### src/rtl/tcu_fedp_sequencer.sv
// -----------------------------------------------------------------------------
// tcu_fedp_sequencer
//
// Sequences one external pipelined fused dot-product unit (FEDP) over a tile
// of T output elements. Each element accumulates job_steps x N-word chunks.
// The running partial of each element is fed back into the FEDP c operand.
// The T independent chains are interleaved round-robin (step-major beat
// order). A LATENCY-deep valid/tag pipe tracks which element each in-flight
// FEDP operation belongs to. A chain whose partial has not come back yet
// blocks the operand stream, which inserts a bubble.
//
// Optional feature macro: TCU_SEQ_PERF_EN
//   defined   -> perf_issue_cnt / perf_stall_cnt are live 32-bit counters
//   undefined -> both ports are tied to 0 and no counter flops exist
//
// Ports:
//   clk, reset (asynchronous, active-low)
//   job_*      : job request from operand fetch (fmt, steps, initial C per element)
//   op_*       : operand beats (A chunk / B chunk), valid/ready
//   fedp_*     : operands to the FEDP and its result fedp_d_val, which is
//                sampled LATENCY edges after the issuing edge
//   res_*      : final fp32 result per element to writeback, valid/ready
//   perf_*     : issue / stall counters
// -----------------------------------------------------------------------------
module tcu_fedp_sequencer #(
  parameter int N       = 2,
  parameter int T       = 4,
  parameter int LATENCY = 13,
  parameter int STEPS_W = 8,
  localparam int XLEN   = 32,
  localparam int IDX_W  = (T > 1) ? $clog2(T) : 1
) (
  input  logic                 clk,
  input  logic                 reset,
  input  logic                 job_valid,
  output logic                 job_ready,
  input  logic [2:0]           job_fmt_s,
  input  logic [STEPS_W-1:0]   job_steps,
  input  logic [T*XLEN-1:0]    job_c,
  input  logic                 op_valid,
  output logic                 op_ready,
  input  logic [N*XLEN-1:0]    op_a_row,
  input  logic [N*XLEN-1:0]    op_b_col,
  output logic                 fedp_enable,
  output logic [2:0]           fedp_fmt_s,
  output logic [N*XLEN-1:0]    fedp_a_row,
  output logic [N*XLEN-1:0]    fedp_b_col,
  output logic [XLEN-1:0]      fedp_c_val,
  input  logic [XLEN-1:0]      fedp_d_val,
  output logic                 res_valid,
  input  logic                 res_ready,
  output logic [IDX_W-1:0]     res_idx,
  output logic [XLEN-1:0]      res_data,
  output logic [31:0]          perf_issue_cnt,
  output logic [31:0]          perf_stall_cnt
);

  typedef enum logic [1:0] {S_IDLE, S_ISSUE, S_WAIT, S_DRAIN} state_t;

  localparam logic [IDX_W-1:0] LAST_T = IDX_W'(T - 1);

  state_t               state_q, state_d;
  logic [2:0]           fmt_q, fmt_d;
  logic [STEPS_W-1:0]   steps_q, steps_d;
  logic [STEPS_W-1:0]   k_q, k_d;
  logic [IDX_W-1:0]     t_q, t_d;
  logic [IDX_W-1:0]     i_q, i_d;
  logic [XLEN-1:0]      acc_q [T];
  logic [XLEN-1:0]      acc_d [T];
  logic [T-1:0]         inflight_q, inflight_d;
  logic [LATENCY-1:0]   vp_valid_q, vp_valid_d;
  logic [IDX_W-1:0]     vp_tag_q [LATENCY];
  logic [IDX_W-1:0]     vp_tag_d [LATENCY];
  logic [N*XLEN-1:0]    a_q, a_d;
  logic [N*XLEN-1:0]    b_q, b_d;
  logic [XLEN-1:0]      c_q, c_d;

  logic                 issue;
  logic                 retire;
  logic [IDX_W-1:0]     retire_tag;

  // op_ready looks only at the registered inflight bit, so a tag retiring this
  // cycle can be reissued no earlier than the following cycle.
  assign issue      = (state_q == S_ISSUE) && op_valid && !inflight_q[t_q];
  assign retire     = vp_valid_q[LATENCY-1];
  assign retire_tag = vp_tag_q[LATENCY-1];

  always_comb begin
    state_d    = state_q;
    fmt_d      = fmt_q;
    steps_d    = steps_q;
    k_d        = k_q;
    t_d        = t_q;
    i_d        = i_q;
    acc_d      = acc_q;
    inflight_d = inflight_q;
    a_d        = a_q;
    b_d        = b_q;
    c_d        = c_q;

    // Valid/tag pipe advances every cycle; a cycle without an issue pushes a bubble.
    vp_valid_d    = '0;
    vp_valid_d[0] = issue;
    vp_tag_d      = vp_tag_q;
    vp_tag_d[0]   = t_q;
    for (int p = 1; p < LATENCY; p++) begin
      vp_valid_d[p] = vp_valid_q[p-1];
      vp_tag_d[p]   = vp_tag_q[p-1];
    end

    // Partial result comes back: park it in the accumulator, free the chain.
    if (retire) begin
      acc_d[retire_tag]      = fedp_d_val;
      inflight_d[retire_tag] = 1'b0;
    end

    case (state_q)
      S_IDLE: begin
        if (job_valid) begin
          fmt_d      = job_fmt_s;
          steps_d    = job_steps;
          for (int j = 0; j < T; j++) begin
            acc_d[j] = job_c[j*XLEN +: XLEN];
          end
          inflight_d = '0;
          t_d        = '0;
          k_d        = '0;
          i_d        = '0;
          state_d    = (job_steps == '0) ? S_DRAIN : S_ISSUE;
        end
      end
      S_ISSUE: begin
        if (issue) begin
          a_d             = op_a_row;
          b_d             = op_b_col;
          c_d             = acc_q[t_q];
          inflight_d[t_q] = 1'b1;
          if (t_q == LAST_T) begin
            t_d = '0;
            k_d = k_q + STEPS_W'(1);
            if (k_q == steps_q - STEPS_W'(1)) begin
              state_d = S_WAIT;
            end
          end else begin
            t_d = t_q + IDX_W'(1);
          end
        end
      end
      S_WAIT: begin
        if (inflight_q == '0) begin
          state_d = S_DRAIN;
        end
      end
      S_DRAIN: begin
        if (res_ready) begin
          if (i_q == LAST_T) begin
            i_d     = '0;
            fmt_d   = '0;
            state_d = S_IDLE;
          end else begin
            i_d = i_q + IDX_W'(1);
          end
        end
      end
      default: state_d = S_IDLE;
    endcase
  end

  always_ff @(posedge clk or negedge reset) begin
    if (!reset) begin
      state_q    <= S_IDLE;
      fmt_q      <= '0;
      steps_q    <= '0;
      k_q        <= '0;
      t_q        <= '0;
      i_q        <= '0;
      inflight_q <= '0;
      vp_valid_q <= '0;
      a_q        <= '0;
      b_q        <= '0;
      c_q        <= '0;
      for (int j = 0; j < T; j++) begin
        acc_q[j] <= '0;
      end
      for (int p = 0; p < LATENCY; p++) begin
        vp_tag_q[p] <= '0;
      end
    end else begin
      state_q    <= state_d;
      fmt_q      <= fmt_d;
      steps_q    <= steps_d;
      k_q        <= k_d;
      t_q        <= t_d;
      i_q        <= i_d;
      inflight_q <= inflight_d;
      vp_valid_q <= vp_valid_d;
      a_q        <= a_d;
      b_q        <= b_d;
      c_q        <= c_d;
      acc_q      <= acc_d;
      vp_tag_q   <= vp_tag_d;
    end
  end

  assign job_ready   = (state_q == S_IDLE);
  assign op_ready    = (state_q == S_ISSUE) && !inflight_q[t_q];
  assign res_valid   = (state_q == S_DRAIN);
  assign res_idx     = i_q;
  assign res_data    = (state_q == S_DRAIN) ? acc_q[i_q] : '0;
  // The FEDP never needs to be stalled: bubbles are tracked in the valid pipe.
  assign fedp_enable = 1'b1;
  assign fedp_fmt_s  = fmt_q;
  assign fedp_a_row  = a_q;
  assign fedp_b_col  = b_q;
  assign fedp_c_val  = c_q;

`ifdef TCU_SEQ_PERF_EN
  logic [31:0] perf_issue_q, perf_issue_d;
  logic [31:0] perf_stall_q, perf_stall_d;

  always_comb begin
    perf_issue_d = perf_issue_q;
    perf_stall_d = perf_stall_q;
    if (issue) begin
      perf_issue_d = perf_issue_q + 32'd1;
    end
    if ((state_q == S_ISSUE) && op_valid && inflight_q[t_q]) begin
      perf_stall_d = perf_stall_q + 32'd1;
    end
  end

  always_ff @(posedge clk or negedge reset) begin
    if (!reset) begin
      perf_issue_q <= '0;
      perf_stall_q <= '0;
    end else begin
      perf_issue_q <= perf_issue_d;
      perf_stall_q <= perf_stall_d;
    end
  end

  assign perf_issue_cnt = perf_issue_q;
  assign perf_stall_cnt = perf_stall_q;
`else
  assign perf_issue_cnt = 32'd0;
  assign perf_stall_cnt = 32'd0;
`endif

endmodule

### config.mk
export PLATFORM = asap7
export DESIGN_NAME = tcu_fedp_sequencer
export DESIGN_NICKNAME = d
export VERILOG_FILES = /design/src/rtl/tcu_fedp_sequencer.sv
export SDC_FILE = /design/constraint.sdc
export NUM_CORES = 1
export LEC_CHECK = 0
export BUFFER_PORTS_ARGS = -buffer_cell BUFx2_ASAP7_75t_R
export CAP_MARGIN = 40
export CELL_PAD_IN_SITES_DETAIL_PLACEMENT = 1
export CELL_PAD_IN_SITES_GLOBAL_PLACEMENT = 1
export CORE_MARGIN = 2
export CORE_UTILIZATION = 42
export CORNER = BC
export CTS_CLUSTER_SIZE = 24
export DETAILED_ROUTE_END_ITERATION = 6
export PLACE_DENSITY = 0.92
export RECOVER_POWER = 50
export SLEW_MARGIN = 10
export SYNTH_ARGS = -nofsm -noshare
export SYNTH_HDL_FRONTEND = slang
export SYNTH_SLANG_ARGS = --single-unit
### constraint.sdc
# times in ps, capacitances in fF
create_clock -name clk -period 310 [get_ports clk]
set_clock_uncertainty 10 [all_clocks]
set_input_delay 31 -clock clk [delete_from_list [all_inputs] [get_ports clk]]
set_output_delay 31 -clock clk [all_outputs]
set_load 2 [all_outputs]
**Word level (Yosys, flattened, before mapping)**

Cells that the tools add are included.

- Register bits after elaboration: 356
- Input port bits: 304
- Output and inout bits: 265
- Logic and storage cells: 125

- $add $sub $neg: 4
- Magnitude comparators: 8
- Equality and inequality tests: 13
- Muxes and demuxes: 47
- Bitwise logic cells: 6
- Reductions and logical operators: 19

Operator list:

| cell | number |
|---|---|
| 128-bit two-way mux | 3 |
| 32-bit two-way mux | 6 |
| 32-bit binary-select mux with 2-bit select | 2 |
| 128-bit bitwise mux | 1 |
| 32-bit demux with 2-bit select | 1 |
| 2-bit two-way mux | 13 |
| 8-bit two-way mux | 3 |
| 8-bit one-hot mux with 2 select lines | 1 |
| 4-bit two-way mux | 3 |
| 3-bit greater-or-equal comparator, second input constant | 3 |
| 3-bit two-way mux | 3 |
| 2-bit NOT with 3-bit output | 3 |
| 8-bit by 1-bit adder with 8-bit output, second input constant | 1 |
| 2-bit == test, second input constant | 4 |
| 8-bit == test | 1 |
| 8-bit logical NOT | 1 |
| 2-bit by 1-bit inequality test with 1-bit output, second input constant | 4 |
| 2-bit one-hot mux with 2 select lines | 2 |
| 2-bit one-hot mux with 4 select lines | 1 |
| 4-bit one-hot mux with 2 select lines | 1 |
| 4-bit AND reduction | 2 |
| 8-bit by 1-bit subtractor with 8-bit output, second input constant | 1 |
| 7-bit AND reduction | 1 |
| 1-bit logical AND | 6 |
| other kinds (19) | 30 |

**Depth between registers and ports, before layout**

- Word-level depth: 10
- Depth in mapped cells: 9

**Least setup slack after synthesis**

Ideal clock, no wire load.

- Kind: register to register
- Start point: reg t_q[0]
- End point: reg inflight_q[1]
- Arrival: 197.2 ps
- Required time: 284.8 ps
- Setup slack: 87.6 ps
- Stages on the path, launching flop included: 9
- Buffers on the path: 3
- Clock period less this slack: 222.4 ps
- Path through: DFFASRHQNx1 > BUFx6f > INVx4 > AOI211x1 > OR5x1 > BUFx3 > BUFx4f > OR3x1 > AOI21x1

- Cells in the longest elaborated chain, start to end: 7
- Elaborated cells on any way between the ends: 12
- Classes of those cells: order compare: 2; mux: 6; bitwise: 1; reduce/logical: 3

Ends and longest elaborated chain:

| item | RTL line | RTL |
|---|---|---|
| start: declaration | 66 | `logic [IDX_W-1:0] t_q, t_d;` |
| start signal: assignment | 193 | `t_q <= t_d;` |
| 2-bit by 3-bit less-than comparator with 1-bit output (implied by the code) or 2-bit by 1-bit greater-or-equal comparator with 1-bit output (tied branches) | 137 | `inflight_d[t_q] = 1'b1;` |
| 1-bit logical AND (implied by the code) | 137 |  |
| 1-bit two-way mux (implied by the code) | 137 |  |
| 1-bit demux with 2-bit select | 137 |  |
| 4-bit bitwise OR (no source line) | - |  |
| 4-bit two-way mux (*) | 133 | `if (issue) begin` |
| 4-bit one-hot mux with 2 select lines (*) | 117 | `case (state_q)` |
| named net inflight_d[1] | 70 | `logic [T-1:0] inflight_q, inflight_d;` |
| end signal: assignment | 195 | `inflight_q <= inflight_d;` |
| end: declaration | 70 |  |

Mark *: on every way through the listed nets, which the timed path passes. The rest lies on a longest branch. The select of a mux whose other input is x is not followed.
A chain may end at the register's enable or synchronous reset.

**Final worst setup path**

- Start point: reg state_q[0]
- End point: reg acc_q[5] (netlist name)

- Cells in the longest elaborated chain, start to end: 2

Ends and longest elaborated chain:

| item | RTL line | RTL |
|---|---|---|
| start: declaration | 62 | `state_t state_q, state_d;` |
| start signal: assignment | 189 | `state_q <= state_d;` |
| 2-bit logical NOT | 117 |  |
| 128-bit two-way mux | 117 |  |
| end signal: indexed assignment | 183 | `acc_q[j] <= '0;` |
| end signal: assignment | 200 | `acc_q <= acc_d;` |
| end: declaration | 68 | `logic [XLEN-1:0] acc_q [T];` |

Every way passes these cells.

==> impl_metrics.ini <==
[run_status]
status = complete, but fails checks
violations = negative hold slack, max-slew violations, negative setup slack

[place]
place_ws_ps = 50.6
port_buffers = 503
dp_hpwl_mm = 6.77
gp_congestion = 0.574
dp.cells = 3007

[final_layout]
diodes = 0
nets = 3996
layout_common_cells = BUFx2 (1411), TIEHIx1 (357), DFFASRHQNx1 (356), INVx1 (287), AO21x1 (258)
n_fill_cell = 5216
layout.cells.non_filler = 3939
drive_gt1_frac = 0.537
final_common_cell = BUFx2
postLayoutCoreUtil = 0.618
areaGrowthSynthToFinish_pct = 45.5

[logic_synthesis]
synth-simple-area-share = 0.165
yosysSeqAreaShare = 0.490
syn_area_per_cell_um2 = 0.137
netlist.area_leader.share = 0.490
synthAdderAreaFrac = 0
syn_area_um2 = 275
synth_compound_area_frac = 0.235
yosys-top-cells-area = DFFASRHQNx1 (49%), AO21x1 (8.2%), NAND2x1 (6.3%)
synth.largest_area_cell = DFFASRHQNx1
synth_comb_area_leader = compound AO/OA/AOI/OAI gates
ys_ff_latch = 356
yosys_warnings = 1
yosys.area_share.xor_xnor = 0.00582
synth.distinct_cells = 36
synthCells = 2007

[min_path]
holdCritPathClass = primary input to flip-flop

[floorplan]
dieArea_um2 = 877
die_w_um = 29.6
start_util = 0.425
core-area_um2 = 648
design.portCount = 569
rows = 94
die_y_um = 29.6

[clock_network]
cts.clk_slew.worst_paths_ps = 22
cts_made_buffers = 20
cts_root_buf = BUFx8
cts_sinks = 356
tritoncts = built
h-tree-depth = 1
clk_path_buf_depth = 3
clock_latency_ps = 74

[sta]
max_freq_mhz = 3060
period_needed_ps = 327
hold_viol = 2
fin_ws_ps = -17.0
worst_pin_slew_ps = 356
period_share = 1.05
maxSlewHeadroom = -0.111
setup_viol = 43
hold-worst-slack_ps = -2.43
slew_viol_final = 32

[power_and_ir_drop]
power.ir.vdd_worst_mv = 5.29
powerDensity_nw_per_um2 = 8440
p_leak_nw = 219
total_power_mw = 3.38

[routing]
antenna_left = 0
vias_per_cell = 7.45
drt-initial-drc-count = 814
firstDrtPassIters = 4
vias = 29300
drc = 0
wl_mm = 13.4
wl_per_cell_um = 3.41

[setup_path]
cp_max_fo = 98
cp-end-kind = flip-flop
crit_type = flip-flop to flip-flop
slowest_delay_ps = 44
required_ps = 352
critPathArrivalTime_ps = 369
worstSetupStartpointType = flip-flop
crit_chain = BUFx3 -> AND3x2 -> BUFx6f -> AO21x1 -> BUFx2 -> OA21x2
critPathSlowestCell = DFFASRHQNx1

[grt]
grt_overflow_total = 0
grt_max_degree = 99
grt_use_total = 0.149
grt_pass1_wl_mm = 16.1
grt_pass1_vias = 24600

[flow_run]
drv_cap = 0
[cells by family after synthesis]
| group | count (synthesis) |
|---|---|
| compound gates | 630 |
| simple gates | 514 |
| buf+inv | 495 |
| flops | 356 |
| xor+xnor | 10 |
| other cells | 2 |
[flip-flops by register name (all words and copies together) (netlist names), 3 cells and up]
signal / count
fedp_b_col: 64
k_q: 8
acc_q: 128
vp_tag_d: 24
vp_valid_q: 13
inflight_q: 4
fedp_fmt_s: 3
fedp_a_row: 64
fedp_c_val: 32
steps_q: 8
[synthesized netlist by cell type]
library cell	count
AO21x1	258
BUFx4f	3
TIELOx1	1
NAND2x1	197
AO221x1	36
AO211x2	1
AOI22x1	2
TIEHIx1	1
DFFASRHQNx1	356
OR4x1	2
XNOR2x2	7
BUFx3	18
AND4x1	6
AOI211x1	2
INVx2	1
OA211x2	132
OR2x2	3
OA21x2	162
INVx1	287
AND3x1	10
INVx4	1
AOI21x1	5
OAI22x1	2
BUFx2	176
BUFx6f	9
AO21x2	20
NOR3x1	1
OR3x1	41
NOR2x1	79
OR5x1	4
AO22x1	1
OAI21x1	3
AND2x2	168
AO32x1	6
AND5x1	3
XOR2x2	3
[layout make-up]
class | instances | area [um^2] | share of cell area
well taps | 236 | 6.88 | 0.0172
repair buffers | 1450 | 108 | 0.269
inverters | 289 | 12.7 | 0.0317
flip-flops and latches | 356 | 135 | 0.337
multi-input cells | 1154 | 112 | 0.279
clock buffers | 28 | 7.44 | 0.0186
clock inverters | 5 | 0.656 | 0.00164
tie cells | 421 | 18.4 | 0.0459
[worst max-delay path: cells and delay by family, from the launching register on]
family,cells,cell delay [ps]
AOI/OAI and AO/OA,2,49
buffers and inverters,3,61
DFF,1,44
and+or+nand+nor,1,30
[per-layer routing]
metal	vias to the layer above	wire length [um]	GRT usage
M1	9425	-	-
M2	15700	3640	0.305
M3	3594	6820	0.320
M4	553	2250	0.0693
M5	10	707	0.0337
M6	6	11	0
M7	-	17	0
[metrics by stage]
| stage | setup TNS (ps) | hold WS (ps) | instance area, um^2 |
|---|---|---|---|
| 6_report | -397 | -2.43 | 401 |
| 3_5_place_dp | 0 | 21.6 | 327 |
| 4_1_cts | 0 | -25.1 | 380 |
| 3_3_place_gp | 0 | 21.1 | 327 |
| 5_1_grt | -107 | -0.155 | 401 |
| 2_1_floorplan | 0 | 4.10 | 294 |
[report_power, final]
| group | switching, mW | internal [mW] | leakage (nW) |
|---|---|---|---|
| registers | 0.0449 | 1.29 | 40.2 |
| clock network | 0.645 | 0.682 | 7.71 |
| logic | 0.357 | 0.365 | 171 |
[path summary, 6_finish.rpt]
| path | slack, ps | cells past startpoint | from | endpoint |
|---|---|---|---|---|
| max | -17 | 6 | state_q[0] | acc_q[5] |
| min | -2 | 5 | job_c[63] | acc_q[95] |
| max reg2reg | -17 | 6 | state_q[0] | acc_q[5] |
| min reg2reg | 17 | 1 | vp_valid_q[11] | vp_valid_q[12] |
| max in group asynchronous | 161 | 5 | reset | fedp_a_row[2] |
| min in group asynchronous | 31 | 5 | reset | vp_tag_d[2] |
[timing repair]
action                     in CTS  in global routing
pin swaps                       0                  0
setup buffers                   1                  0
hold buffers                  609                289
hold endpoints to repair      349                111
setup endpoints to repair       7                 19
(Power assumes the default switching activity.)
